[config.mk]
export PLATFORM = ihp-sg13g2
export DESIGN_NAME = core_sequencer
export DESIGN_NICKNAME = d
export VERILOG_FILES = /design/src/rtl/core_sequencer.sv
export SDC_FILE = /design/constraint.sdc
export NUM_CORES = 1
export LEC_CHECK = 0
export BUFFER_PORTS_ARGS = -buffer_cell sg13g2_buf_2
export CAP_MARGIN = 20
export CORE_UTILIZATION = 54
export CTS_BUF_LIST = sg13g2_buf_2
export DETAILED_ROUTE_END_ITERATION = 10
export GPL_ROUTABILITY_DRIVEN = 0
export GPL_TIMING_DRIVEN = 0
export MAX_ROUTING_LAYER = Metal4
export PLACE_DENSITY_LB_ADDON = 0.1
export SYNTH_ARGS = -nofsm -noshare
export SYNTH_HDL_FRONTEND = slang
export SYNTH_SLANG_ARGS = --single-unit
[constraint.sdc]
create_clock -name Clock -period 1.6 [get_ports Clock]
set_input_delay 0.08 -clock Clock [delete_from_list [all_inputs] [get_ports Clock]]
set_output_delay 0.08 -clock Clock [all_outputs]
set_load 0.05 [all_outputs]
[src/rtl/core_sequencer.sv]
// Multi-cycle control sequencer for the single-issue RISC-V core.
// Walks FETCH -> DECODE -> EXECUTE -> [MEM] -> [WRITEBACK] -> PC_UPDATE per
// instruction, traps on an illegal opcode or a data-memory timeout, and counts
// retired instructions.
// Ports:
//   Clock, peripheral_reset          clock, async active-high reset
//   start, halt_req                  run control
//   inst_in, imem_ack                instruction fetch return
//   dmem_ack, branch_taken           data memory completion, ALU branch result
//   imem_req, dmem_req               memory request handshakes
//   en_inst_decode, decode_out,
//   exec_en, write_back_out          per-stage strobes
//   pc_inc_en, pc_branch_en          PC update enables
//   busy, trap, trap_cause           status
//   retired_count                    retired-instruction counter
module core_sequencer #(
    parameter int unsigned CNT_W       = 32,
    parameter int unsigned MEM_TIMEOUT = 16,
    parameter int unsigned TO_W        = 5
) (
    input  logic             Clock,
    input  logic             peripheral_reset,
    input  logic             start,
    input  logic             halt_req,
    input  logic [31:0]      inst_in,
    input  logic             imem_ack,
    input  logic             dmem_ack,
    input  logic             branch_taken,
    output logic             imem_req,
    output logic             en_inst_decode,
    output logic             decode_out,
    output logic             exec_en,
    output logic             dmem_req,
    output logic             write_back_out,
    output logic             pc_inc_en,
    output logic             pc_branch_en,
    output logic             busy,
    output logic             trap,
    output logic [1:0]       trap_cause,
    output logic [CNT_W-1:0] retired_count
);

    localparam int unsigned OP_W = 7;

    localparam logic [OP_W-1:0] OP_R  = 7'b0110011;
    localparam logic [OP_W-1:0] OP_I  = 7'b0010011;
    localparam logic [OP_W-1:0] OP_L  = 7'b0000011;
    localparam logic [OP_W-1:0] OP_S  = 7'b0100011;
    localparam logic [OP_W-1:0] OP_SB = 7'b1100011;

    typedef enum logic [2:0] {
        S_IDLE, S_FETCH, S_DECODE, S_EXECUTE,
        S_MEM, S_WRITEBACK, S_PC_UPDATE, S_TRAP
    } state_e;

    state_e            state_q, state_d;
    logic [OP_W-1:0]   opcode_q, opcode_d;
    logic [TO_W-1:0]   to_q, to_d;
    logic              br_flag_q, br_flag_d;
    logic [1:0]        cause_q, cause_d;
    logic [CNT_W-1:0]  cnt_q, cnt_d;

    logic imem_req_q, imem_req_d;
    logic en_dec_q, en_dec_d;
    logic exec_en_q, exec_en_d;
    logic dmem_req_q, dmem_req_d;
    logic wb_q, wb_d;
    logic pc_inc_q, pc_inc_d;
    logic pc_br_q, pc_br_d;
    logic busy_q, busy_d;
    logic trap_q, trap_d;

    logic is_sb, is_mem, is_legal;

    // Only the opcode field of the instruction matters here.
    logic unused_inst_hi;
    assign unused_inst_hi = ^inst_in[31:OP_W];

    assign is_sb    = (opcode_q == OP_SB);
    assign is_mem   = (opcode_q == OP_L) || (opcode_q == OP_S);
    assign is_legal = (opcode_q == OP_R) || (opcode_q == OP_I) || is_mem || is_sb;

    // Next-state, datapath-register and registered-output decode.
    always_comb begin
        state_d   = state_q;
        opcode_d  = opcode_q;
        to_d      = to_q;
        br_flag_d = br_flag_q;
        cause_d   = cause_q;
        cnt_d     = cnt_q;

        case (state_q)
            S_IDLE: begin
                if (start) state_d = S_FETCH;
            end
            S_FETCH: begin
                if (imem_ack) begin
                    opcode_d = inst_in[OP_W-1:0];
                    state_d  = S_DECODE;
                end
            end
            S_DECODE: begin
                if (is_legal) begin
                    state_d = S_EXECUTE;
                end else begin
                    state_d = S_TRAP;
                    cause_d = 2'b01;
                end
            end
            S_EXECUTE: begin
                if (is_sb) begin
                    br_flag_d = branch_taken;
                    state_d   = S_PC_UPDATE;
                end else if (is_mem) begin
                    to_d    = '0;
                    state_d = S_MEM;
                end else begin
                    state_d = S_WRITEBACK;
                end
            end
            S_MEM: begin
                to_d = to_q + TO_W'(1);
                // An ack in the final allowed cycle still completes the access.
                if (dmem_ack) begin
                    state_d = S_WRITEBACK;
                end else if (to_q == TO_W'(MEM_TIMEOUT - 1)) begin
                    state_d = S_TRAP;
                    cause_d = 2'b10;
                end
            end
            S_WRITEBACK: begin
                state_d = S_PC_UPDATE;
            end
            S_PC_UPDATE: begin
                state_d = halt_req ? S_IDLE : S_FETCH;
            end
            S_TRAP: begin
                if (start) begin
                    cause_d = 2'b00;
                    state_d = S_FETCH;
                end
            end
            default: state_d = S_IDLE;
        endcase

        // Retire is counted on entry so the count moves with the PC enable.
        if (state_d == S_PC_UPDATE) cnt_d = cnt_q + CNT_W'(1);

        // Outputs are decoded from the next state so they register alongside it.
        imem_req_d = (state_d == S_FETCH);
        en_dec_d   = (state_d == S_DECODE);
        exec_en_d  = (state_d == S_EXECUTE);
        dmem_req_d = (state_d == S_MEM);
        wb_d       = (state_d == S_WRITEBACK);
        pc_br_d    = (state_d == S_PC_UPDATE) && is_sb && br_flag_d;
        pc_inc_d   = (state_d == S_PC_UPDATE) && !(is_sb && br_flag_d);
        busy_d     = (state_d != S_IDLE) && (state_d != S_TRAP);
        trap_d     = (state_d == S_TRAP);
    end

    // State and output registers.
    always_ff @(posedge Clock or posedge peripheral_reset) begin
        if (peripheral_reset) begin
            state_q    <= S_IDLE;
            opcode_q   <= '0;
            to_q       <= '0;
            br_flag_q  <= 1'b0;
            cause_q    <= 2'b00;
            cnt_q      <= '0;
            imem_req_q <= 1'b0;
            en_dec_q   <= 1'b0;
            exec_en_q  <= 1'b0;
            dmem_req_q <= 1'b0;
            wb_q       <= 1'b0;
            pc_inc_q   <= 1'b0;
            pc_br_q    <= 1'b0;
            busy_q     <= 1'b0;
            trap_q     <= 1'b0;
        end else begin
            state_q    <= state_d;
            opcode_q   <= opcode_d;
            to_q       <= to_d;
            br_flag_q  <= br_flag_d;
            cause_q    <= cause_d;
            cnt_q      <= cnt_d;
            imem_req_q <= imem_req_d;
            en_dec_q   <= en_dec_d;
            exec_en_q  <= exec_en_d;
            dmem_req_q <= dmem_req_d;
            wb_q       <= wb_d;
            pc_inc_q   <= pc_inc_d;
            pc_br_q    <= pc_br_d;
            busy_q     <= busy_d;
            trap_q     <= trap_d;
        end
    end

    assign imem_req       = imem_req_q;
    assign en_inst_decode = en_dec_q;
    assign decode_out     = en_dec_q;
    assign exec_en        = exec_en_q;
    assign dmem_req       = dmem_req_q;
    assign write_back_out = wb_q;
    assign pc_inc_en      = pc_inc_q;
    assign pc_branch_en   = pc_br_q;
    assign busy           = busy_q;
    assign trap           = trap_q;
    assign trap_cause     = cause_q;
    assign retired_count  = cnt_q;

endmodule

==> summary.md, run 1 <==
| Metric | Value |
|---|---|
| Peak supply drop | 7.26 mV |
| Setup CP Type | register to register |
| Average wire per standard cell | 23.4 um |
| Worst-case reg-to-reg path depth | 9 |
| Fillers | 411 |
| Fraction of layout cells with a size suffix above 1 | 0.306 |
| Syn Nets | 293 |
| Cell Count, Final, Fillers Out | 369 |
| Clock Pin Slew Worst Setup and Hold Paths | 50 ps |
| GRT overflow | 0 |
| CP max FO | 8 |
| Num ports | 83 |
| Clock Latency Late Sink | 310 ps |
| Initial DRC count | 147 |
| Row Count | 25 |
| DIE HEIGHT | 131 um |
| Mapped Cells | 254 |
| Initial antenna violation count | 0 |
| Dpl cells | 327 |
| Buffers on Ports | 57 |
| Slew margin rel. | 0.753 |
| R2r setup slk | 120 ps |
| CP max-delay cell | dfrbpq_1 |
| CP Capture Type | register |
| Core area | 9030 um2 |
| Final min period | 1480 ps |
| Post-route ant nets | 0 |
| Flops & latches, synth | 59 |
| Failing checks | fanout limit |
| Total GRT Usage | 0.0973 |
| Cell-internal power | 3150 uW |
| CTS H-Tree Depth | 4 |
| Cells taking the most area after synthesis | dfrbpq_1 (58%), xnor2_1 (8.1%), nand3_1 (3.5%), mux2_1 (3.3%), nor4_2 (3.1%) |
| CP cell instances | nand2_2 > nor4_2 > nand4_1 > nand2_2 > and3_1 > buf_2 > buf_4 > nand4_1 > xnor2_1 |
| Die width | 131 um |
| Design Power | 4380 uW |
| DR DRC count | 0 |
| Largest net degree at the start of global routing | 17 |
| First-pass GRT wire length | 13,500 um |
| Sw frac | 0.281 |
| Worst slew pin tran | 620 ps |
| Final setup vio count | 0 |
| Flop pwr share | 0.581 |
| Clock root buffer | buf_2 |
| Hold/Removal Path Class | input port to register |
| P_leak | 0.221 uW |
| Vias | 2,096 |
| Clock buffer count from CTS | 17 |
| Reg2reg end | retired_count[5] |
| Outcome | complete, but fails checks |
| Switching power | 1230 uW |
| Final Hold Fails | 0 |
| # diodes | 0 |
| Slew Viols, Final | 0 |
| Dpl hpwl | 6190 um |
| Critical Path Start Type | register |
| Vias in the first global route | 2,177 |
| Synth top area share | 0.579 |
| Total Nets Final | 405 |
| PwrDens | 709 nW/um2 |
| Dominant cell type by area after synthesis | dfrbpq_1 |
| Well Taps | 0 |
| Final Skew | 8.60 ps |
| Cell family with most CP delay | simple AND/OR/NAND/NOR gates |
| Register area share after synthesis | 0.579 |
| CTS sink cnt | 59 |
| Initial Util | 0.553 |
| Routed WL | 8620 um |
| Vias per inst | 5.68 |
| Comb pwr share | 0.295 |
| Hold endpoint | decode_out |
| Fmax | 0.674 GHz |
| Die area | 17,200 um2 |
| CTS tree | built |
| Max stage delay on crit path | 200 ps |
| YS warnings | 1 |
| Mapped cell area | 4990 um2 |
| Pins over their fanout limit | 1 |
| Worst Hold Launch | imem_ack |
| CP Depth | 9 |
| Hold path cells | 3 |
| Tcrit/Tclk final | 0.928 |
| Critical Path Start | opcode_q[1] |
| Critical path buffers and inverters | 2 |
| Max Buffers Root-to-Sink | 2 |
| Commonest non-fill, non-tap cells in the layout | buf_2 (78), dfrbpq_1 (49), xnor2_1 (28) |
| Drt first pass iters | 4 |
| Layout area overhead | 23.7% |
| FF-to-FF Start | opcode_q[1] |
| Unique masters post-synth | 30 |
| Clk pwr share | 0.124 |
| Worst Path Arrival | 1680 ps |
| Critical Path RT | 1790 ps |
| Synth Area per Inst | 19.7 um2 |
| Leading cell type in the layout, fill and taps excluded | buf_2 |
| Max Cap Viol | 0 |
metal layers:
metal | vias to the layer above | wire, um | global-route usage
Metal5 | - | 0 | -
Metal4 | 0 | 202 | 0
Metal3 | 41 | 3640 | 0.111
Metal2 | 918 | 4780 | 0.177
Metal1 | 1137 | - | -
power by group through the flow:
stage / Clock [uW] / Combinational, uW / Sequential [uW]
after floorplan: 0 / 633 / 2710
after global placement: 0 / 1080 / 2550
after detailed placement: 0 / 1120 / 2550
after CTS: 558 / 1190 / 2520
after global routing: 615 / 1410 / 2570
final: 541 / 1290 / 2540
area by class of cell:
| type | count | area [um2] | share of cell area |
|---|---|---|---|
| clock buffers | 17 | 154 | 0.0250 |
| plain buffers | 7 | 65.3 | 0.0106 |
| clock inverters | 5 | 27.2 | 0.00441 |
| flip-flops and latches | 59 | 2910 | 0.471 |
| multi-input cells | 170 | 1960 | 0.318 |
| inverters | 15 | 83.5 | 0.0135 |
| repair buffers | 96 | 974 | 0.158 |
kinds of logic (layout without fill, tap and decap cells):
| kind of cell | after synthesis | after routing | synth area share |
|---|---|---|---|
| XOR/XNOR | 33 | 33 | 0.0959 |
| multiplexers | 9 | 9 | 0.0327 |
| AND/OR/NAND/NOR | 106 | 106 | 0.214 |
| AO/OA/AOI/OAI | 22 | 22 | 0.0436 |
| buffers and inverters | 25 | 140 | 0.0345 |
| flip-flops | 59 | 59 | 0.579 |
Yosys cell counts:
| cell | n |
|---|---|
| dfrbpq_1 | 59 |
| or2_1 | 4 |
| nor4_1 | 1 |
| nand4_1 | 13 |
| or3_1 | 3 |
| and3_1 | 4 |
| xnor2_1 | 28 |
| buf_4 | 2 |
| nor4_2 | 7 |
| xor2_1 | 5 |
| nor2_1 | 19 |
| and4_1 | 2 |
| o21ai_1 | 9 |
| or4_1 | 1 |
| buf_2 | 2 |
| buf_1 | 6 |
| mux2_1 | 9 |
| a221oi_1 | 1 |
| nand2b_1 | 9 |
| a22oi_1 | 1 |
| inv_1 | 15 |
| nor3_2 | 1 |
| nand3b_1 | 1 |
| nor3_1 | 3 |
| nand2_1 | 13 |
| and2_1 | 5 |
| a21oi_1 | 8 |
| nand3_1 | 19 |
| nor2b_1 | 1 |
| a21o_1 | 3 |
tightest hold or removal path: stages:
cell and delay (ps):
buf_2 60, inv_1 30, nor3_1 130
metrics by stage:
step	instance area (um2)	utilization	setup WS, ps	hold WS, ps	TNS, ps
after floorplan	4990	-	20.7	205	0
after global placement	5510	0.610	-135	267	-7520
after detailed placement	5630	0.623	-336	269	-4890
after CTS	6010	0.665	10.1	54.4	0
after global routing	6170	0.684	-9.72	48.7	-19.5
final	6170	0.684	116	74.1	0
sequential cells by signal (all words and copies together) (netlist names), 2 cells and up:
register,flops
retired_count,32
state_q,3
trap_cause,2
to_q,5
opcode_q,7
worst max-delay path by stage:
| stage | endpoint |
|---|---|
| final | retired_count[5] |
| after floorplan | retired_count[22] |
| after CTS | retired_count[4] |
| after global routing | retired_count[23] |
| after detailed placement | retired_count[26] |
| after global placement | retired_count[25] |
what timing repair did:
action	CTS	global route
pin swaps	4	14
endpoints found under the setup margin	29	34
setup buffers	4	10
hold buffers	9	0
hold endpoints to repair	9	0
resized for setup	14	25
cloned	0	0
(Power assumes the default switching activity.)
==> inputs of run 2 (changes only) <==
--- a/config.mk
+++ b/config.mk
@@ -14,6 +14,7 @@
 export GPL_TIMING_DRIVEN = 0
 export MAX_ROUTING_LAYER = Metal4
 export PLACE_DENSITY_LB_ADDON = 0.1
+export REMOVE_ABC_BUFFERS = 1
 export SYNTH_ARGS = -nofsm -noshare
 export SYNTH_HDL_FRONTEND = slang
 export SYNTH_SLANG_ARGS = --single-unit
==> run 2 against run 1 <==
Compared with the run above: the run still ends with fanout limit unresolved; cell count is 2.4% lower; largest power group unchanged; combinational power is 8% lower; worst hold slack worse by 3.2 ps; clock-buffer cell count stayed put; cell area is 2.6% lower; utilization is 1.8 points lower; register-to-register slack worse by 50 ps; maximum frequency is 3.3% lower; first-iteration DRC count is 35% lower.
==> summary.md, run 2 (synthesized netlist as in run 1, its figures left out) <==
| Metric | Value |
|---|---|
| Final hold slack | 70.9 ps (was 74.1 ps) |
| CP Capture Type | register (unchanged) |
| Final Core Density | 0.666 (was 0.684) |
| Vias in the first global route | 2,105 (was 2,177) |
| Num ports | 83 (unchanged) |
| Setup CP Type | register to register (unchanged) |
| FF-to-FF Start | opcode_q[0] (was opcode_q[1]) |
| Setup WS pre-CTS | -224 ps (was -336 ps) |
| Cell Count, Final, Fillers Out | 360 (was 369) |
| Drt first pass iters | 4 (unchanged) |
| Die width | 131 um (unchanged) |
| CTS H-Tree Depth | 4 (unchanged) |
| Worst slew pin tran | 639 ps (was 620 ps) |
| CTS tree | built (unchanged) |
| Hold path cells | 3 (unchanged) |
| Final setup margin | 64.6 ps (was 116 ps) |
| PwrDens | 708 nW/um2 (was 709 nW/um2) |
| Slew Viols, Final | 0 (unchanged) |
| CP cell instances | nand2_2 > nor4_2 > nand4_1 > nand2_2 > nand3_1 > buf_1 > or4_1 > xnor2_1 (was nand2_2 > nor4_2 > nand4_1 > nand2_2 > and3_1 > buf_2 > buf_4 > nand4_1 > xnor2_1) |
| Outcome | complete, but fails checks (unchanged) |
| Max stage delay on crit path | 240 ps (was 200 ps) |
| Max reg flops | 32 (unchanged) |
| Reg2reg end | retired_count[21] (was retired_count[5]) |
| Routed WL | 8310 um (was 8620 um) |
| Cell repeated most along the worst path | nand2_2 |
| Tcrit/Tclk final | 0.960 (was 0.928) |
| Final setup vio count | 0 (unchanged) |
| Initial antenna violation count | 0 (unchanged) |
| Worst Path Arrival | 1730 ps (was 1680 ps) |
| Final min period | 1540 ps (was 1480 ps) |
| Fmax | 0.651 GHz (was 0.674 GHz) |
| Dpl cells | 318 (was 327) |
| Worst-case reg-to-reg path depth | 8 (was 9) |
| CTS sink cnt | 59 (unchanged) |
| Critical Path Start | opcode_q[0] (was opcode_q[1]) |
| DIE HEIGHT | 131 um (unchanged) |
| P_leak | 0.223 uW (was 0.221 uW) |
| Final Hold Fails | 0 (unchanged) |
| Clock buffer count from CTS | 17 (unchanged) |
| Core area | 9030 um2 (unchanged) |
| Well Taps | 0 (unchanged) |
| # diodes | 0 (unchanged) |
| Max Cap Viol | 0 (unchanged) |
| Max Buffers Root-to-Sink | 2 (unchanged) |
| Metal2 WL | 4640 um (was 4780 um) |
| Post-route ant nets | 0 (unchanged) |
| Row Count | 25 (unchanged) |
| DR DRC count | 0 (unchanged) |
| CP max FO | 6 (was 8) |
| Vias | 2,047 (was 2,096) |
| Critical Path RT | 1790 ps (about the same) |
| CP max-delay cell | or4_1 (was dfrbpq_1) |
| Hold/Removal Path Class | input port to register (unchanged) |
| Cell family with most CP delay | simple AND/OR/NAND/NOR gates (unchanged) |
| First-pass GRT wire length | 13,200 um (was 13,500 um) |
| Total Nets Final | 396 (was 405) |
| Die area | 17,200 um2 (unchanged) |
| Peak supply drop | 6.50 mV (was 7.26 mV) |
| Initial DRC count | 95 (was 147) |
| Average wire per standard cell | 23.1 um (was 23.4 um) |
| Commonest non-fill, non-tap cells in the layout | buf_2 (77), dfrbpq_1 (57), xnor2_1 (28) (was buf_2 (78), dfrbpq_1 (49), xnor2_1 (28)) |
| Max layer used | Metal4 (unchanged) |
| Initial Util | 0.553 (unchanged) |
| Clock Pin Slew Worst Setup and Hold Paths | 50 ps (about the same) |
| Failing checks | fanout limit (unchanged) |
| Fillers | 442 (was 411) |
| Pins over their fanout limit | 1 (unchanged) |
| CP Depth | 8 (was 9) |
| Buffers on Ports | 57 (unchanged) |
| Critical path buffers and inverters | 1 (was 2) |
| Leading cell type in the layout, fill and taps excluded | buf_2 (unchanged) |
| Fraction of layout cells with a size suffix above 1 | 0.278 (was 0.306) |
| Setup_tns | 0 ps (unchanged) |
| Metal4 wire len | 73 um (was 202 um) |
| Critical Path Start Type | register (unchanged) |
| Vias per inst | 5.69 (was 5.68) |
| Total GRT Usage | 0.0969 (was 0.0973) |
| Routed wl Metal3 | 3600 um (was 3640 um) |
| Layout area overhead | 20.4% (was 23.7%) |
| Hold endpoint | decode_out (unchanged) |
| R2r setup slk | 60 ps (was 120 ps) |
| Final Skew | 13.6 ps (was 8.60 ps) |
| GRT overflow | 0 (unchanged) |
| Slew margin rel. | 0.745 (was 0.753) |
| Dpl hpwl | 6330 um (was 6190 um) |
| Clock root buffer | buf_2 (unchanged) |
| Worst Hold Launch | imem_ack (unchanged) |
| Largest net degree at the start of global routing | 17 (unchanged) |
| Clock Latency Late Sink | 320 ps (was 310 ps) |
| RSZ-0062 raised after global routing | yes |
-- run 2: cell count changes in the layout (fill, tap and decap cells not counted), moves of 2 or more --
cell / change
dfrbpq_1: +8
buf_8: -2
buf_1: -4
dfrbpq_2: -8
-- run 2: worst min-delay path: stages --
cell and delay, ps:
buf_2 60, inv_1 30, nor3_1 140
-- run 2: cell type report --
| type | instances | area, um2 | share of cell area |
|---|---|---|---|
| Clock buffer | 17 | 154 | 0.0256 |
| Clock inverter | 5 | 27.2 | 0.00453 |
| Timing Repair Buffer | 94 | 894 | 0.149 |
| Sequential cell | 59 | 2890 | 0.481 |
| Multi-Input combinational cell | 170 | 1960 | 0.326 |
| Inverter | 15 | 81.6 | 0.0136 |
-- run 2: how the worst max path moves through the flow --
stage / to / slack [ps]
floorplan: retired_count[31] / -70
global placement: retired_count[21] / -340
detailed placement: retired_count[5] / -220
CTS: retired_count[5] / 9
global route: retired_count[21] / -60
finish: retired_count[21] / 60
-- run 2: report_power, final --
group	internal (uW)	switching, uW
Clock	214	319
Sequential	2370	158
Combinational	461	731
-- run 2: metrics by stage --
stage | area [um2] | power [uW]
floorplan | 4900 | 3290
global placement | 5420 | 3570
detailed placement | 5540 | 3630
CTS | 5930 | 4230
global route | 6010 | 4490
finish | 6010 | 4260
-- run 2: what timing repair did --
item,CTS,global route
setup endpoints to repair,26,30
gates resized for setup,9,12
hold buffers,9,0
pin swaps,4,7
setup buffers,6,5
endpoints found under the hold margin,9,0
-- run 2: layer usage --
metal / GRT usage / vias up
Metal1: - / 1119
Metal2: 0.180 / 904
Metal4: 0 / 0
Metal5: - / -
Metal3: 0.107 / 24
==> inputs of run 3 (changes only) <==
--- a/config.mk
+++ b/config.mk
@@ -13,8 +13,9 @@
 export GPL_ROUTABILITY_DRIVEN = 0
 export GPL_TIMING_DRIVEN = 0
 export MAX_ROUTING_LAYER = Metal4
-export PLACE_DENSITY_LB_ADDON = 0.1
+export PLACE_DENSITY = 0.91
 export REMOVE_ABC_BUFFERS = 1
+export SKIP_LAST_GASP = 1
 export SYNTH_ARGS = -nofsm -noshare
 export SYNTH_HDL_FRONTEND = slang
 export SYNTH_SLANG_ARGS = --single-unit
==> run 3 against run 2 <==
Compared with the run above: the run still ends with fanout limit unresolved; die area did not move; combinational power rose by 5%; utilization rose by 0.72 points; global-route usage rose by 0.53 points; maximum frequency rose by 1.6%.
==> summary.md, run 3 (synthesized netlist as in run 1, its figures left out) <==
| Metric | Value |
|---|---|
| Outcome | complete, but fails checks (unchanged) |
| Failing checks | fanout limit (unchanged) |
| Vias in the first global route | 2,163 (was 2,105) |
| Slew Viols, Final | 0 (unchanged) |
| CTS H-Tree Depth | 4 (unchanged) |
| Total GRT Usage | 0.102 (was 0.0969) |
| CP max-delay cell | and4_2 (was or4_1) |
| PwrDens | 712 nW/um2 (was 708 nW/um2) |
| Drt first pass iters | 4 (unchanged) |
| DIE HEIGHT | 131 um (unchanged) |
| Post-route ant nets | 0 (unchanged) |
| Worst Hold Launch | imem_ack (unchanged) |
| Vias | 2,126 (was 2,047) |
| Die width | 131 um (unchanged) |
| Final setup vio count | 0 (unchanged) |
| Critical Path Start | retired_count[0] (was opcode_q[0]) |
| FF-to-FF Start | retired_count[0] (was opcode_q[0]) |
| Initial Util | 0.553 (unchanged) |
| Placed cell areas | 5560 um2 (was 5540 um2) |
| Average wire per standard cell | 24.3 um (was 23.1 um) |
| Reg area | 2900 um2 (was 2890 um2) |
| P_leak | 0.228 uW (was 0.223 uW) |
| Final Hold Fails | 0 (unchanged) |
| GRT overflow | 0 (unchanged) |
| CP Capture Type | register (unchanged) |
| CP cell instances | and3_2 > and3_1 > and4_2 > nand2_2 > buf_4 > or4_1 > xnor2_1 (was nand2_2 > nor4_2 > nand4_1 > nand2_2 > nand3_1 > buf_1 > or4_1 > xnor2_1) |
| Final min period | 1510 ps (was 1540 ps) |
| Worst Path Arrival | 1700 ps (was 1730 ps) |
| Hold/Removal Path Class | input port to register (unchanged) |
| Buffers on Ports | 57 (unchanged) |
| Routed WL | 8860 um (was 8310 um) |
| Leading cell type in the layout, fill and taps excluded | buf_2 (unchanged) |
| Peak supply drop | 10.4 mV (was 6.50 mV) |
| Vias per inst | 5.82 (was 5.69) |
| Final Instance Area | 6080 um2 (was 6010 um2) |
| CTS tree | built (unchanged) |
| Max reg flops | 32 (unchanged) |
| Clock Pin Slew Worst Setup and Hold Paths | 50 ps (about the same) |
| Num ports | 83 (unchanged) |
| Layout area overhead | 21.7% (was 20.4%) |
| CTS sink cnt | 59 (unchanged) |
| Multi-input combinational cell area | 1960 um2 (about the same) |
| Largest net degree at the start of global routing | 17 (unchanged) |
| Slew margin rel. | 0.744 (was 0.745) |
| Critical Path RT | 1790 ps (about the same) |
| Max Cap Viol | 0 (unchanged) |
| Clock buffer count from CTS | 17 (unchanged) |
| Worst slew pin tran | 642 ps (was 639 ps) |
| Clock root buffer | buf_2 (unchanged) |
| Tcrit/Tclk final | 0.945 (was 0.960) |
| Initial DRC count | 192 (was 95) |
| Critical Path Start Type | register (unchanged) |
| Die area | 17,200 um2 (unchanged) |
| Setup CP Type | register to register (unchanged) |
| # diodes | 0 (unchanged) |
| Row Count | 25 (unchanged) |
| Max Buffers Root-to-Sink | 2 (unchanged) |
| Well Taps | 0 (unchanged) |
| Commonest non-fill, non-tap cells in the layout | buf_2 (78), dfrbpq_1 (56), xnor2_1 (28) (was buf_2 (77), dfrbpq_1 (57), xnor2_1 (28)) |
| CP max FO | 8 (was 6) |
| Initial antenna violation count | 0 (unchanged) |
| Final Skew | 8.43 ps (was 13.6 ps) |
| Setup WS pre-CTS | -204 ps (was -224 ps) |
| DR DRC count | 0 (unchanged) |
| First-pass GRT wire length | 14,100 um (was 13,200 um) |
| Total Nets Final | 401 (was 396) |
| Fillers | 400 (was 442) |
| Dpl hpwl | 6580 um (was 6330 um) |
| Core area | 9030 um2 (unchanged) |
| Pins over their fanout limit | 1 (unchanged) |
| Fmax | 0.662 GHz (was 0.651 GHz) |
| Final hold slack | 84.0 ps (was 70.9 ps) |
| Clock Latency Late Sink | 310 ps (was 320 ps) |
| Max stage delay on crit path | 250 ps (was 240 ps) |
| Final setup margin | 88.7 ps (was 64.6 ps) |
| Fraction of layout cells with a size suffix above 1 | 0.282 (was 0.278) |
## run 3: cell count changes in the layout (fill, tap and decap cells not counted)
cell	previous run	this run
buf_8	0	1
buf_1	22	23
a21oi_2	1	0
dfrbpq_1	57	56
a21oi_1	7	8
buf_4	3	5
buf_2	77	78
and3_2	3	2
dfrbpq_2	2	3
and3_1	1	2
## run 3: worst paths after layout
check,depth (start not counted),slack [ps],end
min in group asynchronous,4,270,to_q[0]
max reg2reg,7,90,retired_count[21]
max in group asynchronous,6,840,to_q[1]
min reg2reg,1,290,retired_count[31]
min,3,80,decode_out
max,7,90,retired_count[21]
## run 3: cell type report
type / count / area share
Clock buffer: 17 / 0.0254
Clock inverter: 5 / 0.00448
Inverter: 15 / 0.0134
Multi-Input combinational cell: 170 / 0.322
Sequential cell: 59 / 0.476
Timing Repair Buffer: 99 / 0.159
## run 3: routing by layer
layer | routed length (um) | track usage | vias to the layer above
Metal1 | - | - | 1131
Metal2 | 4800 | 0.191 | 948
Metal3 | 3690 | 0.109 | 47
Metal4 | 365 | 0.00466 | 0
Metal5 | 0 | - | -
## run 3: metrics by stage
step,total power (uW),TNS (ps),std cells,util
6_report,4330,0,365,0.673
3_5_place_dp,3640,-2120,320,0.616
3_3_place_gp,3550,-7240,301,0.600
5_1_grt,4540,-74.0,365,0.673
4_1_cts,4220,-17.4,357,0.658
2_1_floorplan,3290,-265,244,-
## run 3: critical path: cells and delay by family, from the launching register on
kind                      cells  cell delay [ps]
xor gates and xnor gates      1               90
buffers and inverters         1              130
DFF                           1              240
and+or+nand+nor               5              920
## run 3: where the power goes
group | switching [uW] | internal, uW
Clock | 316 | 215
Sequential | 171 | 2380
Combinational | 742 | 506
Total | 1230 | 3100
## run 3: timing repair
| item | in CTS | in global routing |
|---|---|---|
| setup buffers | 6 | 8 |
| pin swaps | 4 | 5 |
| hold buffers | 9 | 0 |
| gates resized for setup | 6 | 19 |
| setup endpoints to repair | 26 | 30 |
| hold endpoints to repair | 9 | 0 |
